### src/rtl/imem_pkg.sv
// Shared types and constants for the instruction-memory load arbiter.
package imem_pkg;
  localparam int SIZE_INST_DEF = 5;
  localparam int BYTE_LANES    = 4;

  typedef enum logic [1:0] {
    RUN     = 2'd0,
    COLLECT = 2'd1,
    WRITE   = 2'd2,
    DONE    = 2'd3
  } state_t;
endpackage

### src/rtl/imem_load_arbiter_if.sv
// Fetch, byte-loader and instruction-RAM signals around the load arbiter.
interface imem_load_arbiter_if #(
  parameter int SIZE_INST = imem_pkg::SIZE_INST_DEF
);
  logic                 fetch_req;
  logic [31:0]          fetch_pc;
  logic                 fetch_ready;
  logic                 fetch_valid;
  logic [31:0]          fetch_instr;
  logic                 load_start;
  logic [SIZE_INST:0]   load_words;
  logic                 byte_valid;
  logic [7:0]           byte_data;
  logic                 byte_ready;
  logic                 load_busy;
  logic                 load_done;
  logic                 core_hold;
  logic                 mem_we;
  logic [SIZE_INST-1:0] mem_addr;
  logic [31:0]          mem_wdata;
  logic [31:0]          mem_rdata;

  modport slave (
    input  fetch_req, fetch_pc, load_start, load_words, byte_valid, byte_data, mem_rdata,
    output fetch_ready, fetch_valid, fetch_instr, byte_ready, load_busy, load_done,
           core_hold, mem_we, mem_addr, mem_wdata
  );

  modport master (
    output fetch_req, fetch_pc, load_start, load_words, byte_valid, byte_data, mem_rdata,
    input  fetch_ready, fetch_valid, fetch_instr, byte_ready, load_busy, load_done,
           core_hold, mem_we, mem_addr, mem_wdata
  );
endinterface

### src/rtl/imem_load_arbiter.sv
// Shares the instruction RAM between 1-cycle core fetches and a byte-serial loader
// that writes little-endian words from address 0 while holding the core.
module imem_load_arbiter
  import imem_pkg::*;
#(
  parameter int SIZE_INST = SIZE_INST_DEF
) (
  input logic               clk,
  input logic               rst,
  imem_load_arbiter_if.slave bus
);
  localparam logic [SIZE_INST:0] FULL_LOAD = (SIZE_INST+1)'(1 << SIZE_INST);
  localparam logic [1:0]         LAST_LANE = 2'(BYTE_LANES - 1);

  state_t               state;
  logic [1:0]           byte_cnt;
  logic [SIZE_INST:0]   word_cnt;
  logic [SIZE_INST:0]   target;
  logic [SIZE_INST-1:0] wr_addr;
  logic [31:0]          asm_word;
  logic                 fetch_valid_q;
  logic                 fetch_accept;
  logic                 unused_pc_bits;

  assign unused_pc_bits = ^bus.fetch_pc[31:SIZE_INST];

  // load_start wins over a same-cycle fetch so the RAM port is free for the loader.
  assign bus.fetch_ready = (state == RUN) && !bus.load_start;
  assign fetch_accept    = bus.fetch_req && bus.fetch_ready;

  assign bus.fetch_valid = fetch_valid_q;
  assign bus.fetch_instr = bus.mem_rdata;
  assign bus.byte_ready  = (state == COLLECT);
  assign bus.load_busy   = (state == COLLECT) || (state == WRITE);
  assign bus.core_hold   = (state != RUN);
  assign bus.load_done   = (state == DONE);
  assign bus.mem_we      = (state == WRITE);
  assign bus.mem_addr    = (state == WRITE) ? wr_addr : bus.fetch_pc[SIZE_INST-1:0];
  assign bus.mem_wdata   = asm_word;

  always_ff @(posedge clk or posedge rst) begin
    if (rst) begin
      state         <= RUN;
      byte_cnt      <= '0;
      word_cnt      <= '0;
      target        <= '0;
      wr_addr       <= '0;
      asm_word      <= '0;
      fetch_valid_q <= 1'b0;
    end else begin
      fetch_valid_q <= fetch_accept;
      case (state)
        RUN: begin
          if (bus.load_start) begin
            state    <= COLLECT;
            target   <= (bus.load_words == '0) ? FULL_LOAD : bus.load_words;
            byte_cnt <= '0;
            word_cnt <= '0;
            wr_addr  <= '0;
          end
        end
        COLLECT: begin
          if (bus.byte_valid) begin
            asm_word[{byte_cnt, 3'b000} +: 8] <= bus.byte_data;
            byte_cnt <= byte_cnt + 2'd1;
            if (byte_cnt == LAST_LANE) state <= WRITE;
          end
        end
        WRITE: begin
          wr_addr  <= wr_addr + 1'b1;
          word_cnt <= word_cnt + 1'b1;
          state    <= ((word_cnt + 1'b1) == target) ? DONE : COLLECT;
        end
        DONE:    state <= RUN;
        default: state <= RUN;
      endcase
    end
  end
endmodule

### src/flat_wrapper.sv
// flat-port wrapper written by rule: the top's interface ports become plain ports
module imem_load_arbiter_flat import imem_pkg::*;
#(
  parameter int SIZE_INST = SIZE_INST_DEF
)
  (clk, rst, bus_fetch_req, bus_fetch_pc, bus_load_start, bus_load_words, bus_byte_valid, bus_byte_data, bus_mem_rdata, bus_fetch_ready, bus_fetch_valid, bus_fetch_instr, bus_byte_ready, bus_load_busy, bus_load_done, bus_core_hold, bus_mem_we, bus_mem_addr, bus_mem_wdata);
  imem_load_arbiter_if #(.SIZE_INST(SIZE_INST)) bus_i ();
  input logic clk;
  input logic rst;
  input wire logic [$bits(bus_i.fetch_req)-1:0] bus_fetch_req;
  input wire logic [$bits(bus_i.fetch_pc)-1:0] bus_fetch_pc;
  input wire logic [$bits(bus_i.load_start)-1:0] bus_load_start;
  input wire logic [$bits(bus_i.load_words)-1:0] bus_load_words;
  input wire logic [$bits(bus_i.byte_valid)-1:0] bus_byte_valid;
  input wire logic [$bits(bus_i.byte_data)-1:0] bus_byte_data;
  input wire logic [$bits(bus_i.mem_rdata)-1:0] bus_mem_rdata;
  output wire logic [$bits(bus_i.fetch_ready)-1:0] bus_fetch_ready;
  output wire logic [$bits(bus_i.fetch_valid)-1:0] bus_fetch_valid;
  output wire logic [$bits(bus_i.fetch_instr)-1:0] bus_fetch_instr;
  output wire logic [$bits(bus_i.byte_ready)-1:0] bus_byte_ready;
  output wire logic [$bits(bus_i.load_busy)-1:0] bus_load_busy;
  output wire logic [$bits(bus_i.load_done)-1:0] bus_load_done;
  output wire logic [$bits(bus_i.core_hold)-1:0] bus_core_hold;
  output wire logic [$bits(bus_i.mem_we)-1:0] bus_mem_we;
  output wire logic [$bits(bus_i.mem_addr)-1:0] bus_mem_addr;
  output wire logic [$bits(bus_i.mem_wdata)-1:0] bus_mem_wdata;
  assign bus_i.fetch_req = bus_fetch_req;
  assign bus_i.fetch_pc = bus_fetch_pc;
  assign bus_i.load_start = bus_load_start;
  assign bus_i.load_words = bus_load_words;
  assign bus_i.byte_valid = bus_byte_valid;
  assign bus_i.byte_data = bus_byte_data;
  assign bus_i.mem_rdata = bus_mem_rdata;
  assign bus_fetch_ready = bus_i.fetch_ready;
  assign bus_fetch_valid = bus_i.fetch_valid;
  assign bus_fetch_instr = bus_i.fetch_instr;
  assign bus_byte_ready = bus_i.byte_ready;
  assign bus_load_busy = bus_i.load_busy;
  assign bus_load_done = bus_i.load_done;
  assign bus_core_hold = bus_i.core_hold;
  assign bus_mem_we = bus_i.mem_we;
  assign bus_mem_addr = bus_i.mem_addr;
  assign bus_mem_wdata = bus_i.mem_wdata;
  imem_load_arbiter #(.SIZE_INST(SIZE_INST)) u_core (.clk(clk), .rst(rst), .bus(bus_i));
endmodule
### config.mk
export PLATFORM = ihp-sg13g2
export DESIGN_NAME = imem_load_arbiter_flat
export DESIGN_NICKNAME = d
export VERILOG_FILES = /design/src/rtl/imem_pkg.sv /design/src/rtl/imem_load_arbiter_if.sv /design/src/rtl/imem_load_arbiter.sv /design/src/flat_wrapper.sv
export SDC_FILE = /design/constraint.sdc
export NUM_CORES = 1
export LEC_CHECK = 0
export BUFFER_PORTS_ARGS = -buffer_cell sg13g2_buf_1
export CAP_MARGIN = 20
export CORE_AREA = 20 20 122 135
export CTS_CLUSTER_SIZE = 5
export DETAILED_ROUTE_END_ITERATION = 10
export DIE_AREA = 0 0 142 155
export PLACE_DENSITY = 0.88
export SLEW_MARGIN = 20
export SYNTH_ARGS = -nofsm -noshare
export SYNTH_HDL_FRONTEND = slang
export SYNTH_SLANG_ARGS = --single-unit
export TNS_END_PERCENT = 5
### constraint.sdc
create_clock -name clk -period 1.3 [get_ports clk]
set_input_delay 0.195 -clock clk [delete_from_list [all_inputs] [get_ports clk]]
set_output_delay 0.195 -clock clk [all_outputs]
set_load 0.05 [all_outputs]
==> metrics.cfg, run 1 <==
[placed_design]
globalplace.congestion=0.498
hpwl_microns=6840
post-place-cells=274
port_buffers=67

[sta]
relSlewSlack_pct=82.9
setup_viol=0
fmax_mhz=835
finalCritPeriodShare_pct=92.1
rsz0062_at_grt=false
worstMarginPinSlew_ns=0.429
slew_viol_final=0
drv_fanout=0
tns_ns=0
skew_ns=0.00381
finalHoldViolCount=0
fin_crit_ns=1.20

[clocking]
cts_buffers=9
path_clk_slew_ns=0.05
cts_buffer_depth=2
cts-root-buf=buf_4
clock_sinks=54
cts_tree=built
clk_latency_ns=0.23
h-tree-depth=3
cts_setup_buffers=0

[detailed_routing]
wl_metal2_microns=4380
wire_per_inst_microns=28.8
vias=1641
wl_metal3_microns=3750
ant_nets=0
first_pass_iters=4
wl_metal4_microns=77
drt_iter0_drc=95
drc=0
routed.top_layer=Metal4
wl_microns=8200
viasPerCell=5.76

[die]
rows=29
design.die.area_sq_um=22000
die_w_microns=142
start_util_pct=41.2
coreArea_sq_um=11200
ioPinCount=159
nWellTaps=0
die_h_microns=155

[worst_setup_path]
path_buf_inv=4
crit_type=reg -> out
crit_path_start_kind=register
path_cells=inv_2 > nand2_2 > inv_4 > buf_8 > nand2_1 > o21ai_1 > buf_8
crit_slowest_cell=dfrbpq_2
worst_path_most_repeated_cell=buf_8
path_max_fanout=8
cp-end-kind=output port
path_delay_family=buffers and inverters
cpPeakStageDelay_ns=0.21
cp.required_ns=1.11
arrival_ns=1.00

[yosys]
synth.avg_cell_area_sq_um=20.3
yosys_warnings=1
syn_nets=309
ys_types=26
netlist_instances=226
ys_ff_latch=54
post_synth_instance_area_sq_um=4590
synth_flop_cell=dfrbpq_1
yosysSeqAreaShare_pct=57.6

[cells_and_area]
seq_area_sq_um=2650
fin_cells=285
mostFrequentLayoutCells=71 x buf_1, 53 x dfrbpq_1, 40 x mux2_1
multi_input_area_sq_um=1600
diodes=0
num-nets-final=368
area_delta_synth_final_pct=12.4
drive_above_1_share_pct=10.9
final_common_cell=buf_1
fillers=631

[global_route]
grt-ovfl-total=0
antenna_found_initial=0
gr-usage-all-layers_pct=5.13
grt_max_degree=9
grt_pass1_vias=1764
grt_first_pass_wirelength_microns=12400

[power_and_ir_drop]
p_int_mw=4.13
p_leak_nw=407
p_sw_share_pct=32.6
seqPwrFrac_pct=55.5
vdd_drop_max_v=0.00914
p_per_area_nw_per_um2=1190
clockPowerShare_pct=9.5
combinationalPowerShare_pct=35.0
p_switching_mw=2.00

[hold_path]
hp-class=in -> reg

[run_status]
status=finished clean

[run]
maxCapViolCount=0

-- area by class of cell --
type,count,share of cell area [%]
multi-input cells,127,31.0
repair buffers,85,14.0
inverters,8,1.02
clock inverters,2,0.211
flip-flops and latches,54,51.3
clock buffers,9,2.53
-- metal layers --
| metal | GRT usage (%) | vias up |
|---|---|---|
| Metal1 | - | 897 |
| Metal2 | 12.8 | 729 |
| Metal3 | 8.19 | 15 |
| Metal4 | 0.0422 | 0 |
| Metal5 | 0 | - |
-- metrics by stage --
stage | hold WS [ns] | utilization (%) | area, sq um | total power [mW] | worst slack (ns)
detailed placement | 0.301 | 44.9 | 5010 | 5.61 | 0.189
floorplan | 0.271 | - | 4590 | 5.12 | 0.140
CTS | 0.107 | 46.2 | 5150 | 6.19 | 0.0259
global placement | 0.289 | 44.9 | 5010 | 5.54 | 0.202
finish | 0.120 | 46.3 | 5160 | 6.13 | 0.103
global route | 0.0951 | 46.3 | 5160 | 6.38 | 0.0204
-- timing repair --
| item | CTS | global route |
|---|---|---|
| resized for setup | 2 | 3 |
| hold buffers | 0 | 0 |
| setup endpoints to repair | 5 | 5 |
| endpoints found under the hold margin | 0 | 0 |
-- power groups by stage --
stage	Sequential [mW]	Clock, mW	Combinational [mW]
2_1_floorplan	4.18	0	0.942
3_3_place_gp	3.41	0	2.14
3_5_place_dp	3.44	0	2.17
4_1_cts	3.41	0.600	2.17
5_1_grt	3.46	0.654	2.27
6_report	3.41	0.581	2.15
-- state kept, by name, summed over array words and instances (netlist names) --
name                    flops
u_core.bus.mem_wdata       32
u_core.target               6
u_core.word_cnt             6
u_core.wr_addr              5
u_core.byte_cnt             2
u_core.state                2
u_core.bus.fetch_valid      1
-- path summary, 6_finish.rpt --
check | startpoint | end | slack (ns) | depth (start not counted)
hold / removal | bus_fetch_req | u_core.bus.fetch_valid | 0.12 | 2
hold reg to reg | u_core.word_cnt[3] | u_core.word_cnt[3] | 0.32 | 2
min in group asynchronous | rst | u_core.byte_cnt[1] | 0.18 | 2
setup / recovery | u_core.state[0] | bus_mem_addr[0] | 0.10 | 7
max in group asynchronous | rst | u_core.bus.mem_wdata[27] | 0.68 | 4
setup reg to reg | u_core.state[1] | u_core.bus.mem_wdata[13] | 0.20 | 5
-- cells by family (layout without fill, tap and decap cells) --
kind of cell	count (synthesis)	after routing	synth area share, %
mux	40	40	15.8
buf+inv	45	104	7.55
compound gates	28	28	5.69
simple gates	47	47	9.56
flops	54	54	57.6
xor+xnor	12	12	3.79
-- synth_stat cells (4+ instances only) --
master    number  area, sq um
and2_1         6         54.4
a21oi_1        4         36.3
nand3_1        5         45.4
nor2_1         6         43.5
buf_1         34          247
nand2_1       13         94.3
dfrbpq_1      54         2650
xnor2_1        6         87.1
mux2_1        40          726
nand2b_1       4         36.3
xor2_1         6         87.1
o21ai_1       22          200
inv_1          8         43.5
(Power assumes the default switching activity.)
==> run 2, diff against run 1 <==
- CORE_AREA: 20 20 122 135 -> 18 18 120 133
- DIE_AREA: 0 0 142 155 -> 0 0 138 151
- GPL_TIMING_DRIVEN: unset -> 1
==> metrics.cfg, run 2 (same netlist as run 1, synthesis figures left out) <==
[sta]
finalCritPeriodShare_pct=91.8  ; -0.25 points
skew_ns=0.00553  ; +0.00172 ns
relSlewSlack_pct=85.6  ; +2.8 points
worstMarginPinSlew_ns=0.360  ; -0.0695 ns
fin_crit_ns=1.19  ; -0.00329 ns
drv_fanout=0  ; unchanged
tns_ns=0  ; unchanged
layout_setup_ws_ns=0.106  ; +0.00329 ns
rsz0062_at_grt=false
slew_viol_final=0  ; unchanged
fmax_mhz=838  ; +0.28%
setup_viol=0  ; unchanged
finalHoldViolCount=0  ; unchanged

[global_route]
grt_max_degree=9  ; unchanged
grt_first_pass_wirelength_microns=12600  ; +1.9%
grt_pass1_vias=1806  ; +2.4%
gr-usage-all-layers_pct=5.53  ; +0.40 points
antenna_found_initial=0  ; unchanged
grt-ovfl-total=0  ; unchanged

[hold_path]
hp-class=in -> reg

[placed_design]
globalplace.congestion=0.551  ; +11%
hpwl_microns=6640  ; -2.9%
post-place-ws_ns=0.179  ; -0.0100 ns
port_buffers=67  ; unchanged
post-place-cells=276  ; +0.73%

[detailed_routing]
ant_nets=0  ; unchanged
first_pass_iters=4  ; unchanged
vias=1739  ; +6.0%
viasPerCell=6.06  ; +5.2%
drc=0  ; unchanged
wl_microns=8090  ; -1.4%
drt_iter0_drc=67  ; -29%
wire_per_inst_microns=28.2  ; -2.1%

[worst_setup_path]
path_buf_inv=4  ; unchanged
arrival_ns=1.00  ; about the same
worst_path_most_repeated_cell=buf_8
path_max_fanout=8  ; unchanged
cp-end-kind=output port
cpPeakStageDelay_ns=0.21  ; about the same
crit_type=reg -> out
r2r_slack_ns=0.21  ; about the same
crit_slowest_cell=dfrbpq_2
path_delay_family=buffers and inverters
cp.required_ns=1.11  ; about the same
crit_path_start_kind=register
path_cells=inv_2 > nand2_2 > inv_4 > buf_8 > mux2_1 > buf_8

[run_status]
status=finished clean

[die]
coreArea_sq_um=11500  ; +3.4%
rows=30  ; +3.4%
die_w_microns=138  ; -2.8%
ioPinCount=159  ; unchanged
start_util_pct=39.8  ; -1.4 points
nWellTaps=0  ; unchanged
die_h_microns=151  ; -2.6%
design.die.area_sq_um=20800  ; -5.3%

[cells_and_area]
area_delta_synth_final_pct=13.2
diodes=0  ; unchanged
final_common_cell=buf_1
fillers=654  ; +3.6%
num-nets-final=370  ; +0.54%
mostFrequentLayoutCells=76 x buf_1, 52 x dfrbpq_1, 40 x mux2_1
drive_above_1_share_pct=10.5  ; -0.42 points
fin_cells=287  ; +0.70%
largest_reg_flops=32  ; unchanged

[clocking]
cts_buffers=9  ; unchanged
cts_tree=built
clk_latency_ns=0.23  ; about the same
cts_setup_buffers=0  ; unchanged
cts_buffer_depth=2  ; unchanged
clock_sinks=54  ; unchanged
cts-root-buf=buf_4
h-tree-depth=3  ; unchanged
path_clk_slew_ns=0.05  ; about the same

[power_and_ir_drop]
vdd_drop_max_v=0.00709  ; -22%
p_per_area_nw_per_um2=1180  ; -0.34%
p_leak_nw=429  ; +5.5%

[run]
maxCapViolCount=0  ; unchanged

run 2: changes by cell type in the layout (fill, tap and decap cells not counted):
cell      previous run  this run
buf_1               71        76
buf_2                8         3
buf_4               10        11
buf_8                5         6
dfrbpq_1            53        52
dfrbpq_2             1         2
nand2_1             13        12
nand2_2              1         2
run 2: routing by layer:
metal / routed length, microns / track usage (%)
Metal5: 0 / 0
Metal4: 163 / 0.117
Metal3: 3480 / 8.01
Metal2: 4440 / 15.1
run 2: repair_timing:
item                                    in CTS  in global routing
resized for setup                            2                  5
endpoints found under the setup margin       5                  6
hold buffers                                 0                  0
run 2: area by class of cell:
type                            instances  area [sq um]  area share [%]
Multi-Input combinational cell        127          1600            30.9
Clock inverter                          2          10.9           0.209
Timing Repair Buffer                   87           749            14.4
Clock buffer                            9           131            2.51
Inverter                                8          52.6            1.01
Sequential cell                        54          2650            51.0
run 2: worst register-to-register path, stage by stage, from the launching register on:
cell and delay [ns]:
dfrbpq_2 0.22, nand2b_2 0.12, buf_1 0.14, nor3_2 0.12, buf_2 0.19, mux2_1 0.20
run 2: through the flow:
| step | utilization (%) | hold slack (ns) | area [sq um] | total power [mW] |
|---|---|---|---|---|
| final | 45.0 | 0.117 | 5200 | 6.15 |
| after CTS | 44.9 | 0.105 | 5190 | 6.20 |
| after global placement | 43.7 | 0.288 | 5040 | 5.54 |
| after global routing | 45.0 | 0.0997 | 5200 | 6.44 |
| after detailed placement | 43.7 | 0.297 | 5040 | 5.61 |
| after floorplan | - | 0.271 | 4590 | 5.12 |
run 2: power by group:
group	switching (mW)	internal (mW)	total (mW)
combinational	1.43	0.730	2.16
sequential	0.258	3.15	3.41
clock	0.332	0.260	0.592
run 2: final timing paths:
path	startpoint	to	depth (start not counted)
hold / removal	bus_fetch_req	u_core.bus.fetch_valid	2
max in group asynchronous	rst	u_core.bus.mem_wdata[13]	4
setup / recovery	u_core.state[0]	bus_mem_addr[1]	6
setup reg to reg	u_core.state[1]	u_core.bus.mem_wdata[14]	5
min in group asynchronous	rst	u_core.bus.mem_wdata[30]	2
hold reg to reg	u_core.wr_addr[4]	u_core.wr_addr[4]	2
==> run 3, diff against run 2 <==
- GPL_ROUTABILITY_DRIVEN: unset -> 0
- SETUP_SLACK_MARGIN: unset -> 0.5
==> metrics.cfg, run 3 (same netlist as run 1, synthesis figures left out) <==
[run_status]
status=finished clean

[detailed_routing]
viasPerCell=5.87  ; -3.1%
drc=0  ; unchanged
vias=1721  ; -1.0%
wire_per_inst_microns=27.5  ; -2.5%
wl_microns=8050  ; -0.49%
first_pass_iters=4  ; unchanged
drt_iter0_drc=111  ; +66%
ant_nets=0  ; unchanged

[worst_setup_path]
crit_type=reg -> out
r2r_slack_ns=0.22  ; about the same
crit_slowest_cell=dfrbpq_2
r2r_end=u_core.bus.mem_wdata[23]
worst_path_most_repeated_cell=inv_4
cp.required_ns=1.11  ; about the same
cpPeakStageDelay_ns=0.20  ; about the same
arrival_ns=0.91  ; -0.09 ns
cp-end-kind=output port
r2r_cells=5  ; unchanged
r2r_start=u_core.state[0]
path_max_fanout=8  ; unchanged
path_cells=inv_4 > nand2_2 > inv_4 > buf_16 > mux2_1 > buf_8
crit_path_start_kind=register

[hold_path]
holdPathStages=2  ; unchanged
hp-class=in -> reg
hold_path_startpoint=bus_fetch_req
hold_end=u_core.bus.fetch_valid

[cells_and_area]
diodes=0  ; unchanged
area_delta_synth_final_pct=15.1
mostFrequentLayoutCells=80 x buf_1, 52 x dfrbpq_1, 40 x mux2_1
largest_reg_flops=32  ; unchanged
final_common_cell=buf_1
num-nets-final=376  ; +1.6%
fin_util_pct=45.8  ; +0.79 points
drive_above_1_share_pct=11.9  ; +1.5 points
fillers=661  ; +1.1%

[clocking]
cts_buffers=9  ; unchanged
cts_buffer_depth=2  ; unchanged
path_clk_slew_ns=0.05  ; about the same
clock_sinks=54  ; unchanged
cts-root-buf=buf_4
cts_tree=built
clk_latency_ns=0.23  ; about the same
h-tree-depth=3  ; unchanged

[die]
die_h_microns=151  ; unchanged
start_util_pct=39.8  ; unchanged
ioPinCount=159  ; unchanged
die_w_microns=138  ; unchanged
nWellTaps=0  ; unchanged
coreArea_sq_um=11500  ; unchanged
rows=30  ; unchanged
design.die.area_sq_um=20800  ; unchanged

[sta]
finalCritPeriodShare_pct=84.9  ; -6.9 points
skew_ns=0.00531  ; -0.000225 ns
holdWs_ns=0.108  ; -0.00877 ns
layout_setup_ws_ns=0.196  ; +0.0899 ns
worstMarginPinSlew_ns=0.237  ; -0.123 ns
tns_ns=0  ; unchanged
slew_viol_final=0  ; unchanged
fmax_mhz=906  ; +8.1%
drv_fanout=0  ; unchanged
fin_crit_ns=1.10  ; -0.0899 ns
finalHoldViolCount=0  ; unchanged
setup_viol=0  ; unchanged
relSlewSlack_pct=90.5  ; +4.9 points
rsz0062_at_grt=true

[global_route]
grt_max_degree=9  ; unchanged
antenna_found_initial=0  ; unchanged
grt_first_pass_wirelength_microns=12700  ; +0.35%
grt_pass1_vias=1832  ; +1.4%
gr-usage-all-layers_pct=5.49  ; -0.039 points
grt-ovfl-total=0  ; unchanged

[placed_design]
hpwl_microns=6400  ; -3.6%
post-place-ws_ns=0.153  ; -0.0260 ns
port_buffers=67  ; unchanged

[run]
maxCapViolCount=0  ; unchanged

[power_and_ir_drop]
power_mw=6.19  ; +0.55%
vdd_drop_max_v=0.0134  ; +90%
p_leak_nw=422  ; -1.5%
p_per_area_nw_per_um2=1170  ; -1.2%

-- run 3: cell count changes in the layout (fill, tap and decap cells not counted), sizes merged --
cell and change:
buf +6
-- run 3: how the worst max path moves through the flow --
stage / start / end / slack [ns] / cells after the start
detailed placement: u_core.state[1] / u_core.bus.mem_wdata[23] / 0.15 / 4
CTS: u_core.state[0] / bus_mem_addr[1] / 0.17 / 6
global route: u_core.state[0] / bus_mem_addr[2] / 0.12 / 6
finish: u_core.state[0] / bus_mem_addr[3] / 0.20 / 6
global placement: u_core.state[1] / u_core.bus.mem_wdata[20] / 0.18 / 4
floorplan: u_core.state[0] / bus_mem_addr[0] / 0.24 / 5
-- run 3: layout make-up --
type                            instances  area, sq um  area share [%]
Clock buffer                            9          131            2.47
Clock inverter                          2         10.9           0.206
Inverter                                8         65.3            1.24
Multi-Input combinational cell        127         1610            30.4
Sequential cell                        54         2650            50.1
Timing Repair Buffer                   93          822            15.5
-- run 3: where the power goes --
part	switching, mW	internal [mW]
registers	0.256	3.15
logic	1.44	0.748
clock network	0.335	0.260
total	2.03	4.16
-- run 3: worst max-delay path: cells and delay by family, from the launching register on --
kind / cells / cell delay [ns]
simple gates: 1 / 0.07
mux: 1 / 0.17
flops: 1 / 0.20
buf+inv: 4 / 0.24
-- run 3: what timing repair did --
item	in CTS	in global routing
setup endpoints to repair	95	96
gates resized for setup	8	1
pin swaps	0	0
hold buffers	0	0
setup buffers	6	2
-- run 3: per-layer routing --
| metal | track usage (%) | wire length (microns) | vias up |
|---|---|---|---|
| Metal1 | - | - | 914 |
| Metal2 | 14.6 | 4490 | 782 |
| Metal3 | 8.23 | 3450 | 25 |
| Metal4 | 0.0703 | 105 | 0 |
| Metal5 | 0 | 0 | - |
-- run 3: stage by stage --
stage                     cell area [sq um]  std cells
final                                  5290        293
after global routing                   5290        293
after CTS                              5270        291
after detailed placement               5030        274
after global placement                 5030        274
after floorplan                        4640        226
